### config.mk
export PLATFORM = asap7
export DESIGN_NAME = mem_request_collector
export DESIGN_NICKNAME = d
export VERILOG_FILES = /design/src/rtl/matmul_pkg.sv /design/src/rtl/addr_compare_unit.sv /design/src/rtl/mem_request_collector.sv
export SDC_FILE = /design/constraint.sdc
export NUM_CORES = 1
export LEC_CHECK = 0
export ABC_AREA = 1
export BUFFER_PORTS_ARGS = -buffer_cell BUFx2_ASAP7_75t_R
export CORE_MARGIN = 1
export CORE_UTILIZATION = 45
export CORNER = BC
export DETAILED_ROUTE_END_ITERATION = 12
export PLACE_DENSITY = 0.69
export RECOVER_POWER = 25
export SYNTH_ARGS = -nofsm -noshare
export SYNTH_HDL_FRONTEND = slang
export SYNTH_SLANG_ARGS = --single-unit
### constraint.sdc
# times in ps, capacitances in fF
create_clock -name clk -period 305 [get_ports clk]
set_clock_uncertainty 5 [all_clocks]
set_input_delay 61 -clock clk [delete_from_list [all_inputs] [get_ports clk]]
set_output_delay 61 -clock clk [all_outputs]
set_load 0.5 [all_outputs]
### src/rtl/matmul_pkg.sv
// Shared constants for the matrix-multiplier memory path: core count,
// noc clamp limits and the request-collector state encoding.
package matmul_pkg;

    localparam int NUM_CORES = 4;

    localparam logic [3:0] NOC_MIN = 4'd1;
    localparam logic [3:0] NOC_MAX = 4'd4;

    localparam logic [2:0] ST_IDLE    = 3'd0;
    localparam logic [2:0] ST_COLLECT = 3'd1;
    localparam logic [2:0] ST_ISSUE   = 3'd2;
    localparam logic [2:0] ST_WAIT    = 3'd3;
    localparam logic [2:0] ST_RELEASE = 3'd4;
    localparam logic [2:0] ST_DRAIN   = 3'd5;

    // A core count of zero still means core 0 is working.
    function automatic logic [2:0] clamp_noc(input logic [3:0] n);
        if (n < NOC_MIN)
            return NOC_MIN[2:0];
        else if (n > NOC_MAX)
            return NOC_MAX[2:0];
        else
            return n[2:0];
    endfunction

    function automatic logic [NUM_CORES-1:0] active_mask(input logic [2:0] n);
        logic [NUM_CORES-1:0] m;
        m = '0;
        for (int k = 0; k < NUM_CORES; k++)
            m[k] = (k < int'(n));
        return m;
    endfunction

endpackage

### src/rtl/addr_compare_unit.sv
// Flags whether any active core addresses a location other than core 0's.
module addr_compare_unit #(
    parameter int ADDR_W = 8,
    parameter int NUM    = 4
) (
    input  logic [NUM*ADDR_W-1:0] addr,
    input  logic [NUM-1:0]        mask,
    output logic                  diff
);

    always_comb begin
        diff = 1'b0;
        for (int k = 1; k < NUM; k++) begin
            if (mask[0] && mask[k] && (addr[k*ADDR_W +: ADDR_W] != addr[0 +: ADDR_W]))
                diff = 1'b1;
        end
    end

endmodule

### src/rtl/mem_request_collector.sv
// Collects lock-step core memory requests, issues one read/write command to
// the control unit, stalls for its occupancy and releases the cores.
module mem_request_collector
    import matmul_pkg::*;
#(
    parameter int ADDR_W  = 8,
    parameter int TIMEOUT = 15
) (
    input  logic                          clk,
    input  logic                          rst,
    input  logic [3:0]                    noc,
    input  logic [NUM_CORES-1:0]          core_rd_req,
    input  logic [NUM_CORES-1:0]          core_wr_req,
    input  logic [NUM_CORES*ADDR_W-1:0]   core_addr,
    output logic [1:0]                    read,
    output logic [1:0]                    write,
    output logic [NUM_CORES-1:0]          core_done,
    output logic                          busy,
    output logic                          proto_err
);

    localparam int TW = $clog2(TIMEOUT + 1);

    logic [2:0]           state;
    logic [2:0]           noc_q;
    logic [NUM_CORES-1:0] mask_q;
    logic                 kind_wr;
    logic [TW-1:0]        tcnt;
    logic [2:0]           wait_cnt;

    logic [2:0]           noc_now;
    logic [NUM_CORES-1:0] mask_now;
    logic                 start_req;
    logic [NUM_CORES-1:0] kind_req;
    logic [NUM_CORES-1:0] opp_req;
    logic                 all_req;
    logic                 opp_seen;
    logic                 drained;
    logic                 diff;

    addr_compare_unit #(
        .ADDR_W (ADDR_W),
        .NUM    (NUM_CORES)
    ) u_cmp (
        .addr (core_addr),
        .mask (mask_q),
        .diff (diff)
    );

    // Once an operation starts, all decisions use the mask captured in IDLE.
    always_comb begin
        noc_now   = clamp_noc(noc);
        mask_now  = active_mask(noc_now);
        start_req = |((core_rd_req | core_wr_req) & mask_now);
        kind_req  = kind_wr ? core_wr_req : core_rd_req;
        opp_req   = kind_wr ? core_rd_req : core_wr_req;
        all_req   = ((kind_req & mask_q) == mask_q);
        opp_seen  = |(opp_req & mask_q);
        drained   = ((core_rd_req | core_wr_req) & mask_q) == '0;
    end

    always_ff @(posedge clk or posedge rst) begin
        if (rst) begin
            state     <= ST_IDLE;
            noc_q     <= '0;
            mask_q    <= '0;
            kind_wr   <= 1'b0;
            tcnt      <= '0;
            wait_cnt  <= '0;
            read      <= 2'b00;
            write     <= 2'b00;
            core_done <= '0;
            busy      <= 1'b0;
            proto_err <= 1'b0;
        end else begin
            read      <= 2'b00;
            write     <= 2'b00;
            core_done <= '0;
            case (state)
                ST_IDLE: begin
                    if (start_req) begin
                        state   <= ST_COLLECT;
                        noc_q   <= noc_now;
                        mask_q  <= mask_now;
                        kind_wr <= |(core_wr_req & mask_now);
                        tcnt    <= '0;
                        busy    <= 1'b1;
                    end
                end
                ST_COLLECT: begin
                    if (opp_seen) begin
                        proto_err <= 1'b1;
                        state     <= ST_DRAIN;
                    end else if (all_req) begin
                        state <= ST_ISSUE;
                        if (kind_wr)
                            write <= {diff, 1'b1};
                        else
                            read  <= {diff, 1'b1};
                        wait_cnt <= diff ? noc_q : 3'd1;
                    end else if (tcnt == TW'(TIMEOUT - 1)) begin
                        proto_err <= 1'b1;
                        state     <= ST_DRAIN;
                    end else begin
                        tcnt <= tcnt + 1'b1;
                    end
                end
                ST_ISSUE: begin
                    state <= ST_WAIT;
                end
                // The control unit is busy for wait_cnt cycles after the command.
                ST_WAIT: begin
                    if (wait_cnt <= 3'd1) begin
                        wait_cnt  <= '0;
                        core_done <= mask_q;
                        state     <= ST_RELEASE;
                    end else begin
                        wait_cnt <= wait_cnt - 3'd1;
                    end
                end
                ST_RELEASE: begin
                    state <= ST_DRAIN;
                end
                ST_DRAIN: begin
                    if (drained) begin
                        state <= ST_IDLE;
                        busy  <= 1'b0;
                    end
                end
                default: begin
                    state <= ST_IDLE;
                    busy  <= 1'b0;
                end
            endcase
        end
    end

endmodule

**Word-level counts from Yosys, hierarchy flattened**

Cells that the tools add are included.

- Bits in registers: 28
- Output and inout bits: 10
- Logic and storage cells: 107

- $add $sub $neg: 2
- $lt $le $gt $ge: 7
- Equal/unequal tests: 19
- Multiplexer cells: 40
- Bitwise gates (word level): 7
- Reductions and logical operators: 21

Operators with widths:

| operator | number |
|---|---|
| 3-bit 2-to-1 mux | 12 |
| 4-bit 2-to-1 mux | 8 |
| 8-bit inequality test | 3 |
| 4-bit bitwise AND | 5 |
| 3-bit case mux with 6 select lines | 1 |
| 2-bit 2-to-1 mux | 8 |
| 4-bit OR reduction | 4 |
| 2-bit inequality test (second input constant) | 7 |
| 3-bit AND reduction | 3 |
| 1-bit 2-to-1 mux | 8 |
| 4-bit case mux with 2 select lines | 1 |
| 3-bit by 2-bit == test with 1-bit output (second input constant) | 2 |
| 3-bit == test (second input constant) | 2 |
| 1-bit logical AND | 6 |
| 1-bit by 3-bit less-than comparator with 1-bit output (first input constant) | 2 |
| 2-bit by 3-bit less-than comparator with 1-bit output (first input constant) | 2 |
| 3-bit case mux with 2 select lines | 1 |
| 2-bit nonzero test | 3 |
| 5-bit AND reduction | 1 |
| 4-bit by 1-bit adder with 4-bit output (second input constant) | 1 |
| 4-bit == test | 1 |
| 4-bit == test (second input constant) | 1 |
| 4-bit by 3-bit > comparator with 1-bit output (second input constant) | 1 |
| 4-bit logical NOT | 1 |
| other kinds (12) | 12 |

**Logic depth before layout (Yosys ltp)**

Gate-level depths: netlist (run 1).

- Depth after elaboration: 9
- Gate-level depth with buffers: 11
- Depth with buffers taken out: 10

**Modules after synthesis**

A second synthesis (run 1) with hierarchy kept.

- Cells, all modules: 269
- Area total of the unflattened synthesis: 34.307 µm²

By module, submodules not included:

| module | times used | cells an instance | area an instance (µm²) |
|---|---|---|---|
| mem_request_collector | 1 | 220 | 27.921 |
| addr_compare_unit | 1 | 49 | 6.386 |

**Least setup slack after synthesis (run 1)**

No wires, ideal clock.

- Kind: in2reg
- Start: input port noc[2]
- End: register noc_q[0]
- Setup time: 14.9 ps
- Data arrival time: 188.6 ps
- Path slack: 96.6 ps
- Cell stages on the path: 8
- Buffers on the path: 1
- Cell sequence: NOR2x1 AND2x2 NOR2x1 NOR2x1 NAND2x1 NAND2x1 BUFx2 AO22x1

- Longest elaborated chain between the ends: 7
- Elaborated cells on any way between the ends: 11
- Those cells by class: order compare (6); mux (2); bitwise (1); reduce/logical (2)

Ends and longest elaborated chain:

| what | line | RTL |
|---|---|---|
| from (decl) | mem_request_collector.sv:11 | `input logic [3:0] noc,` |
| 4-bit by 3-bit > comparator with 1-bit output | matmul_pkg.sv:21 | `else if (n > NOC_MAX)` |
| 3-bit 2-to-1 mux | matmul_pkg.sv:21 |  |
| 3-bit 2-to-1 mux * | matmul_pkg.sv:19 | `if (n < NOC_MIN)` |
| 1-bit by 3-bit less-than comparator with 1-bit output / 2-bit by 3-bit less-than comparator with 1-bit output (equally long branches) | matmul_pkg.sv:31 | `m[k] = (k < int'(n));` |
| 4-bit bitwise AND | mem_request_collector.sv:54 | `start_req = \|((core_rd_req \| core_wr_req) & mask_now);` |
| 4-bit OR reduction | mem_request_collector.sv:54 |  |
| 2-bit AND reduction (no line) | - |  |
| to (signal assigned) | mem_request_collector.sv:83 | `noc_q <= noc_now;` |
| to (decl) | mem_request_collector.sv:25 | `logic [2:0] noc_q;` |

Every way passes the cells marked *; elsewhere a longest branch is shown, timed or not.
A chain may end at the register's enable or synchronous reset.

**Final worst setup path (run 1)**

- Start: register kind_wr
- End: register tcnt[1]

- Longest elaborated chain between the ends: 5
- Elaborated cells on any way between the ends: 9
- Those cells by class: eq/ne (3); mux (2); bitwise (2); reduce/logical (2)

Ends and longest elaborated chain:

| what | line | RTL |
|---|---|---|
| from (decl) | mem_request_collector.sv:27 | `logic kind_wr;` |
| from (signal assigned) | mem_request_collector.sv:85 | `kind_wr <= \|(core_wr_req & mask_now);` |
| 4-bit 2-to-1 mux, on equally long branches | mem_request_collector.sv:55, mem_request_collector.sv:56 |  |
| 4-bit bitwise AND, on equally long branches | mem_request_collector.sv:57, mem_request_collector.sv:58 |  |
| 4-bit == test / 4-bit OR reduction (equally long branches) | mem_request_collector.sv:57, mem_request_collector.sv:58 |  |
| 2-bit inequality test (no line) | - |  |
| 5-bit AND reduction (no line) * | - |  |
| to (signal assigned) | mem_request_collector.sv:105 | `tcnt <= tcnt + 1'b1;` |
| to (decl) | mem_request_collector.sv:28 | `logic [TW-1:0] tcnt;` |

Marks and branches as above.

==> results of run 1 <==
-- worst min-delay path by stage --
| stage | slack, ps | from | to |
|---|---|---|---|
| after floorplan | 39 | wait_cnt[2]$_DFFE_PP0P_ | wait_cnt[2]$_DFFE_PP0P_ |
| after global placement | 39 | wait_cnt[2]$_DFFE_PP0P_ | wait_cnt[2]$_DFFE_PP0P_ |
| after detailed placement | 40 | wait_cnt[2]$_DFFE_PP0P_ | wait_cnt[2]$_DFFE_PP0P_ |
| after CTS | 27 | noc[1] | noc_q[1]$_DFFE_PP0P_ |
| after global routing | 27 | noc[1] | noc_q[1]$_DFFE_PP0P_ |
| final | 28 | noc[1] | noc_q[1]$_DFFE_PP0P_ |
-- metrics by stage --
step	hold slack [ps]	area [um^2]	total power [mW]	instances
floorplan	38.5	34.6	0.608	294
global placement	39.3	39.7	0.637	406
detailed placement	39.9	39.7	0.641	406
CTS	27.4	40.0	0.699	410
global route	26.7	40.0	0.725	410
finish	27.9	40.0	0.695	410
-- kinds of logic (layout without fill, tap and decap cells) --
kind of cell    Yosys count  after routing  share of synthesized area [%]
compound gates           47             47                           16.5
buf+inv                  48            102                           7.81
flops                    27             27                           30.6
other cells               1             27                          0.131
simple gates            121            121                           33.4
xor+xnor                 24             24                           11.5
-- layer usage --
metal  GRT usage [%]  share of wire, %  vias up
M7                 0                 0        -
M6                 0                 0        0
M5              2.76               6.6        0
M4              1.96               7.4       32
M3              13.0                47       92
M2              14.8                39     1165
M1                 -                 -      963
-- area by class of cell --
cell class | count | area, um^2 | area share, %
Inverter | 42 | 1.88 | 4.70
Tie cell | 27 | 1.18 | 2.95
Timing Repair Buffer | 56 | 4.10 | 10.2
Multi-Input combinational cell | 192 | 20.5 | 51.3
Clock buffer | 3 | 0.219 | 0.546
Clock inverter | 1 | 0.0875 | 0.218
Tap cell | 62 | 1.81 | 4.52
Sequential cell | 27 | 10.2 | 25.6
-- power by group --
group          internal [mW]  leakage (nW)  switching [mW]
clock                 0.0160         0.196          0.0427
sequential             0.154          2.96          0.0399
combinational          0.171          18.5           0.271
total                  0.341          21.6           0.354
-- layout by cell type, fill, tap and decap left out, types with 6 or more instances in the layout --
cell type	count
BUFx2	58
NOR2x1	41
NAND2x1	41
INVx1	39
DFFASRHQNx1	27
TIEHIx1	27
OAI21x1	20
XOR2x2	18
AOI21x1	13
AND2x2	12
AND3x1	11
XNOR2x2	6
-- flip-flops by register name, summed over array words and instances (netlist names) --
name / cells
proto_err: 1
tcnt: 4
read: 2
busy: 1
write: 2
state: 3
wait_cnt: 3
mask_q: 3
noc_q: 3
kind_wr: 1
core_done: 4
==> results_dict.tcl, run 1 <==
set metrics [dict create \
    status "complete, no violations" \
    wl_m4_um 43 \
    synth-main-ff-cell "DFFASRHQNx1" \
    crit_buf_inv 2 \
    rsz0062_at_grt "false" \
    die_area_um2 113 \
    nets 395 \
    ant_nets 0 \
    grt_pass1_vias 2231 \
    startpoint_type "flip-flop" \
    dp_slack_ps 66.7 \
    crit_chain "BUFx3 -> OR2x2 -> NAND3x1 -> NAND2x1 -> OAI21x1 -> NAND2x2 -> INVx2 -> NAND2x1 -> NAND2x1 -> NAND2x1" \
    hold_depth 2 \
    wl_m3_um 269 \
    clkLatencyLatePin_ps 39 \
    place_hpwl_um 510 \
    power_density_nw_per_um2 17400 \
    syn_area_um2 33.4 \
    std_cell_rows 31 \
    htreeDepth 1 \
    setup-violations-final 0 \
    critical_path_class "flip-flop to flip-flop" \
    critical_path.max_fanout 14 \
    drtIter0Drc 31 \
    synth_top_area_share_pct 30.6 \
    synthArstFlopShare_pct 100 \
    synth_cells 268 \
    num_vias 2252 \
    required_ps 325 \
    maxCapViolCount 0 \
    synth_area_leaders "DFFASRHQNx1 (31%), NAND2x1 (11%), NOR2x1 (11%), XOR2x2 (8.6%), OAI21x1 (7.0%)" \
    cp.depth 10 \
    slew-limit-headroom_pct 47.2 \
    cts_tree "built" \
    r2r_start "kind_wr$_DFFE_PP0P_" \
    drive_gt1_share_pct 32.5 \
    syn_to_final_growth_pct 19.8 \
    reg2reg_setup_slack_ps 66 \
    crit_start "kind_wr$_DFFE_PP0P_" \
    hold_viol_final 0 \
    wl_m2_um 227 \
    ctsLongestPathBuffers 2 \
    io_buffer_count 55 \
    path_clk_slew_ps 36 \
    fin_tns_setup_ps 0 \
    cts.sinks 27 \
    ys_seq_elements 27 \
    cp_slowest_cell "DFFASRHQNx1" \
    cp.arrival_ps 259 \
    cts-root-buf "BUFx2" \
    max_freq_mhz 4180 \
    crit_path_end "tcnt[1]$_DFFE_PP0P_" \
    endpoint_kind "flip-flop" \
    finalWirelength_um 578 \
    design.core.area_um2 71.9 \
    netlist_top_cells_count "NAND2x1 (41), NOR2x1 (41), INVx1 (39)" \
    ir_worst_vdd_mv 4.28 \
    grt_max_degree 28 \
    track_usage_pct 6.66 \
    rr_worst_depth 10 \
    min_path_type "primary input to flip-flop" \
    cpLargestDelayFamily "simple AND/OR/NAND/NOR gates" \
    fin_crit_ps 239 \
    power.leakage_nw 21.6 \
    drt_pass1_iterations 3 \
    ios 56 \
    antenna_cells 0 \
    cts_hold_buffers 0 \
    utilization_pct 55.7 \
    post-route-period-util_pct 78.4 \
    via_per_inst 5.49 \
    setup_ws_ps 65.9 \
    start_util_pct 46.5 \
    place_congestion 0.564 \
    post_synth.cell_area_avg_um2 0.125 \
    fp.dieW_um 10.6 \
    grt_pass1_wl_um 971 \
    gr-total-overflow 0 \
    wl_per_cell_um 1.41 \
    drv_slew 0 \
    postCtsSetupBuffers 0 \
    r2r_end "tcnt[1]$_DFFE_PP0P_" \
    crit_path_frequent_cell "NAND2x1" \
    yosysTopAreaCell "DFFASRHQNx1" \
    die_h_um 10.6 \
    slowest_delay_ps 58 \
    worstMarginPinSlew_ps 169 \
    synth_seq_area_share_pct 30.6 \
    cts_resized 0 \
    drcViolationCount 0 \
    numCtsBuffers 3 \
    synth_warnings 1 \
    fill_cells 424 \
    ys_types 30 \
]
Note: power is estimated with default switching activity, not from simulation.
==> run 2, diff against run 1 <==
clock period = 236 ps   (was 305 ps; I/O delays follow)
==> run 2 against run 1 <==
Compared with the run above:
- sequential power grew 24%
- routed wire length is 1.9% higher
- global-route usage grew 0.055 points
==> results_dict.tcl, run 2 (same netlist as run 1, synthesis figures left out) <==
set metrics [dict create \
    status "complete, no violations" \
    critical_path.max_fanout 17 \
    top_regs "core_done x4, tcnt x4" \
    dp_cells 416 \
    final_common_cell "BUFx2" \
    slew-limit-headroom_pct 70.9 \
    grt_max_degree 18 \
    syn_to_final_growth_pct 22.6 \
    power_density_nw_per_um2 22700 \
    wl_m3_um 281 \
    endpoint_kind "flip-flop" \
    wl_per_cell_um 1.40 \
    design.core.area_um2 71.9 \
    ant_nets 0 \
    rsz0062_at_grt "false" \
    required_ps 259 \
    wl_m4_um 44 \
    path_clk_slew_ps 37 \
    startpoint_type "flip-flop" \
    worstMarginPinSlew_ps 93.1 \
    antenna_cells 0 \
    critical_path_class "flip-flop to flip-flop" \
    via_per_inst 5.54 \
    die_area_um2 113 \
    grt_pass1_wl_um 994 \
    maxCapViolCount 0 \
    cts-root-buf "BUFx2" \
    fill_cells 424 \
    power_frac_seq_pct 25.9 \
    start_util_pct 46.5 \
    post-route-period-util_pct 93.0 \
    gr-total-overflow 0 \
    fin_tns_setup_ps 0 \
    cp.arrival_ps 243 \
    p_switching_mw 0.463 \
    num_vias 2328 \
    power.leakage_nw 22.6 \
    io_buffer_count 55 \
    ir_worst_vdd_mv 6.60 \
    clkPwrFrac_pct 8.3 \
    setup-violations-final 0 \
    track_usage_pct 6.71 \
    ctsLongestPathBuffers 2 \
    place_congestion 0.563 \
    min_path_type "primary input to flip-flop" \
    drive_gt1_share_pct 34.4 \
    totalPowerFinal_mw 0.930 \
    grt_pass1_vias 2393 \
    ios 56 \
    die_h_um 10.6 \
    finalNonFillerCells 420 \
    wl_m2_um 230 \
    cts_tree "built" \
    drtIter0Drc 32 \
    clkLatencyLatePin_ps 39 \
    std_cell_rows 31 \
    cts_hold_buffers 0 \
    cts_resized 0 \
    final_cell_mix "BUFx2 (59), NOR2x1 (41), NAND2x1 (41)" \
    place_hpwl_um 522 \
    cts.sinks 27 \
    drv_slew 0 \
    numCtsBuffers 3 \
    postCtsSetupBuffers 0 \
    drcViolationCount 0 \
    fin_crit_ps 220 \
    p_comb_share_pct 65.8 \
    max_freq_mhz 4550 \
    hold_viol_final 0 \
    fp.dieW_um 10.6 \
    swShare_pct 49.7 \
    drt_pass1_iterations 3 \
    finalWirelength_um 589 \
    p_int_mw 0.468 \
    nets 405 \
    htreeDepth 1 \
]
## run 2: cell types whose count changed in the layout (fill, tap and decap cells not counted)
cell,change
BUFx2,+1
BUFx3,+8
BUFx6f,+1
## run 2: layer usage
| metal | share of wire [%] | GRT usage (%) | up-vias |
|---|---|---|---|
| M1 | - | - | 983 |
| M2 | 39 | 15.3 | 1198 |
| M3 | 48 | 13.6 | 115 |
| M4 | 7.5 | 1.45 | 32 |
| M5 | 5.6 | 2.30 | 0 |
| M6 | 0 | 0 | 0 |
| M7 | 0 | 0 | - |
## run 2: critical path, cell delays in order, from the launching register on
cell and delay (ps):
DFFASRHQNx1 48, BUFx6f 23, INVx2 13, NOR2x1 9
NOR2x1 8, OR2x2 16, OAI21x1 17, NAND2x2 20
INVx2 7, NAND2x1 18, NAND2x1 11, NAND2x1 9
## run 2: final timing paths
path	start	end	slack (ps)	cells past startpoint
worst max-delay path	kind_wr$_DFFE_PP0P_	tcnt[3]$_DFFE_PP0P_	16	11
worst min-delay path	noc[1]	noc_q[1]$_DFFE_PP0P_	14	2
worst max register to register	kind_wr$_DFFE_PP0P_	tcnt[3]$_DFFE_PP0P_	16	11
worst min register to register	noc_q[2]$_DFFE_PP0P_	wait_cnt[2]$_DFFE_PP0P_	41	1
max in group asynchronous	rst	state[0]$_DFFE_PP0P_	144	3
min in group asynchronous	rst	wait_cnt[1]$_DFFE_PP0P_	16	2
## run 2: power by group through the flow
stage	registers, mW	clock network, mW	logic (mW)
floorplan	0.241	0	0.544
global placement	0.246	0	0.612
detailed placement	0.246	0	0.615
CTS	0.242	0.0783	0.616
global route	0.245	0.0809	0.644
finish	0.241	0.0768	0.612
## run 2: area by class of cell
cell class	count	area, um^2	area share, %
Inverter	42	1.88	4.59
Tie cell	27	1.18	2.88
Multi-Input combinational cell	192	20.5	50.1
Clock buffer	3	0.219	0.534
Sequential cell	27	10.2	25.0
Timing Repair Buffer	66	5.02	12.2
Tap cell	62	1.81	4.41
Clock inverter	1	0.0875	0.214
## run 2: per-stage QoR
stage                     setup slack, ps  cell area, um^2  hold slack, ps  utilization, %
after floorplan                      29.0             34.6            38.5               -
after global placement               23.8             40.7            38.6            56.6
after detailed placement             22.3             40.7            39.3            56.6
after CTS                            17.5             41.0            13.8            57.0
after global routing                 7.81             41.0            13.2            57.0
final                                16.4             41.0            14.1            57.0
==> run 3, diff against run 2 <==
clock period = 260 ps   (was 236 ps; I/O delays follow)
==> run 3 against run 2 <==
Compared with the run above:
- final cell count shrank 1.9%
- largest power group unchanged
- combinational power shrank 13%
- non-clock buffer count down 8
- routed wire length fell by 0.85%
- largest cell class unchanged
==> results_dict.tcl, run 3 (same netlist as run 1, synthesis figures left out) <==
set metrics [dict create \
    status "complete, no violations" \
    clkLatencyLatePin_ps 39 \
    cts-root-buf "BUFx2" \
    place_hpwl_um 517 \
    fp.dieW_um 10.6 \
    num_vias 2310 \
    numCtsBuffers 3 \
    required_ps 280 \
    path_clk_slew_ps 36 \
    io_buffer_count 55 \
    wl_m3_um 277 \
    track_usage_pct 6.74 \
    place_congestion 0.542 \
    htreeDepth 1 \
    critical_path_class "flip-flop to flip-flop" \
    grt_max_degree 28 \
    post-route-period-util_pct 92.1 \
    start_util_pct 46.5 \
    power_density_nw_per_um2 20500 \
    final_common_cell "BUFx2" \
    ios 56 \
    dp_slack_ps 28.0 \
    grt_pass1_wl_um 988 \
    std_cell_rows 31 \
    postCtsSetupBuffers 0 \
    rsz0062_at_grt "false" \
    drcViolationCount 0 \
    slowest_delay_ps 57 \
    setup-violations-final 0 \
    top_regs "core_done x4, tcnt x4" \
    wl_m4_um 47 \
    drive_gt1_share_pct 32.9 \
    hold_viol_final 0 \
    max_freq_mhz 4170 \
    power.leakage_nw 21.8 \
    endpoint_kind "flip-flop" \
    ir_worst_vdd_mv 5.97 \
    fill_cells 440 \
    final_cell_mix "BUFx2 (58), NOR2x1 (41), NAND2x1 (41)" \
    ant_nets 0 \
    cpLargestDelayFamily "simple AND/OR/NAND/NOR gates" \
    cts_hold_buffers 0 \
    drtIter0Drc 31 \
    via_per_inst 5.61 \
    cp.arrival_ps 260 \
    drv_slew 0 \
    cts_resized 0 \
    cts.sinks 27 \
    setup_ws_ps 20.5 \
    fin_crit_ps 240 \
    wl_per_cell_um 1.42 \
    cp_slowest_cell "DFFASRHQNx1" \
    nets 397 \
    regArea_um2 10.2 \
    antenna_cells 0 \
    die_area_um2 113 \
    fin_tns_setup_ps 0 \
    wl_m2_um 226 \
    drt_pass1_iterations 2 \
    startpoint_type "flip-flop" \
    min_path_type "primary input to flip-flop" \
    maxCapViolCount 0 \
    crit_start "state[0]$_DFFE_PP0P_" \
    multi_input_area_um2 20.5 \
    crit_buf_inv 1 \
    fin_hold_ws_ps 18.9 \
    worstMarginPinSlew_ps 164 \
    slew-limit-headroom_pct 48.8 \
    finalWirelength_um 584 \
    critical_path.max_fanout 8 \
    min_from "noc[1]" \
    grt_pass1_vias 2340 \
    r2r_start "state[0]$_DFFE_PP0P_" \
    syn_to_final_growth_pct 20.5 \
    design.core.area_um2 71.9 \
    gr-total-overflow 0 \
    ctsLongestPathBuffers 2 \
    cts_tree "built" \
    die_h_um 10.6 \
    crit_chain "INVx1 -> AND3x1 -> OAI21x1 -> NAND3x1 -> NOR2x1 -> AOI21x1" \
]
-- run 3: changes by cell type in the layout (fill, tap and decap cells not counted) --
| cell | delta |
|---|---|
| BUFx3 | -7 |
| BUFx2 | -1 |
-- run 3: per-layer routing --
metal	part of all wire, %	GRT usage, %	up-vias
M3	47	13.7	112
M4	8.0	2.21	35
M7	0	0	-
M5	5.5	2.19	0
M1	-	-	967
M6	0	0	0
M2	39	14.6	1196
-- run 3: area by class of cell --
cell class	instances	area share, %
clock buffer	3	0.543
clock inverter	1	0.217
inverter	42	4.67
multi-input combinational	192	51.0
sequential	27	25.4
tap	62	4.49
tie	27	2.93
timing repair buffer	58	10.8
-- run 3: stage by stage --
step	instances	power (mW)	util (%)	cell area (um^2)
final	412	0.825	56.0	40.3
after detailed placement	408	0.762	55.6	40.0
after global routing	412	0.863	56.0	40.3
after global placement	408	0.758	55.6	40.0
after CTS	412	0.828	56.0	40.3
after floorplan	294	0.713	-	34.6
-- run 3: worst register-to-register path, delay by kind of cell (launching register included) --
| kind | cells | stage delay, ps |
|---|---|---|
| compound gates | 2 | 44 |
| buf+inv | 1 | 24 |
| flops | 1 | 57 |
| simple gates | 3 | 97 |
-- run 3: power by group --
part           internal (mW)  leakage [nW]  switching (mW)
sequential             0.181          2.96          0.0432
clock                 0.0187         0.196          0.0501
combinational          0.210          18.7           0.322
total                  0.410          21.8           0.415
-- run 3: final timing paths --
kind,cells past startpoint,to,slack (ps)
min in group asynchronous,2,read[1]$_DFF_PP0_,44
max,6,wait_cnt[0]$_DFFE_PP0P_,20
min reg2reg,1,wait_cnt[2]$_DFFE_PP0P_,42
max reg2reg,6,wait_cnt[0]$_DFFE_PP0P_,20
max in group asynchronous,2,busy$_DFFE_PP0P_,178
min,2,noc_q[1]$_DFFE_PP0P_,19
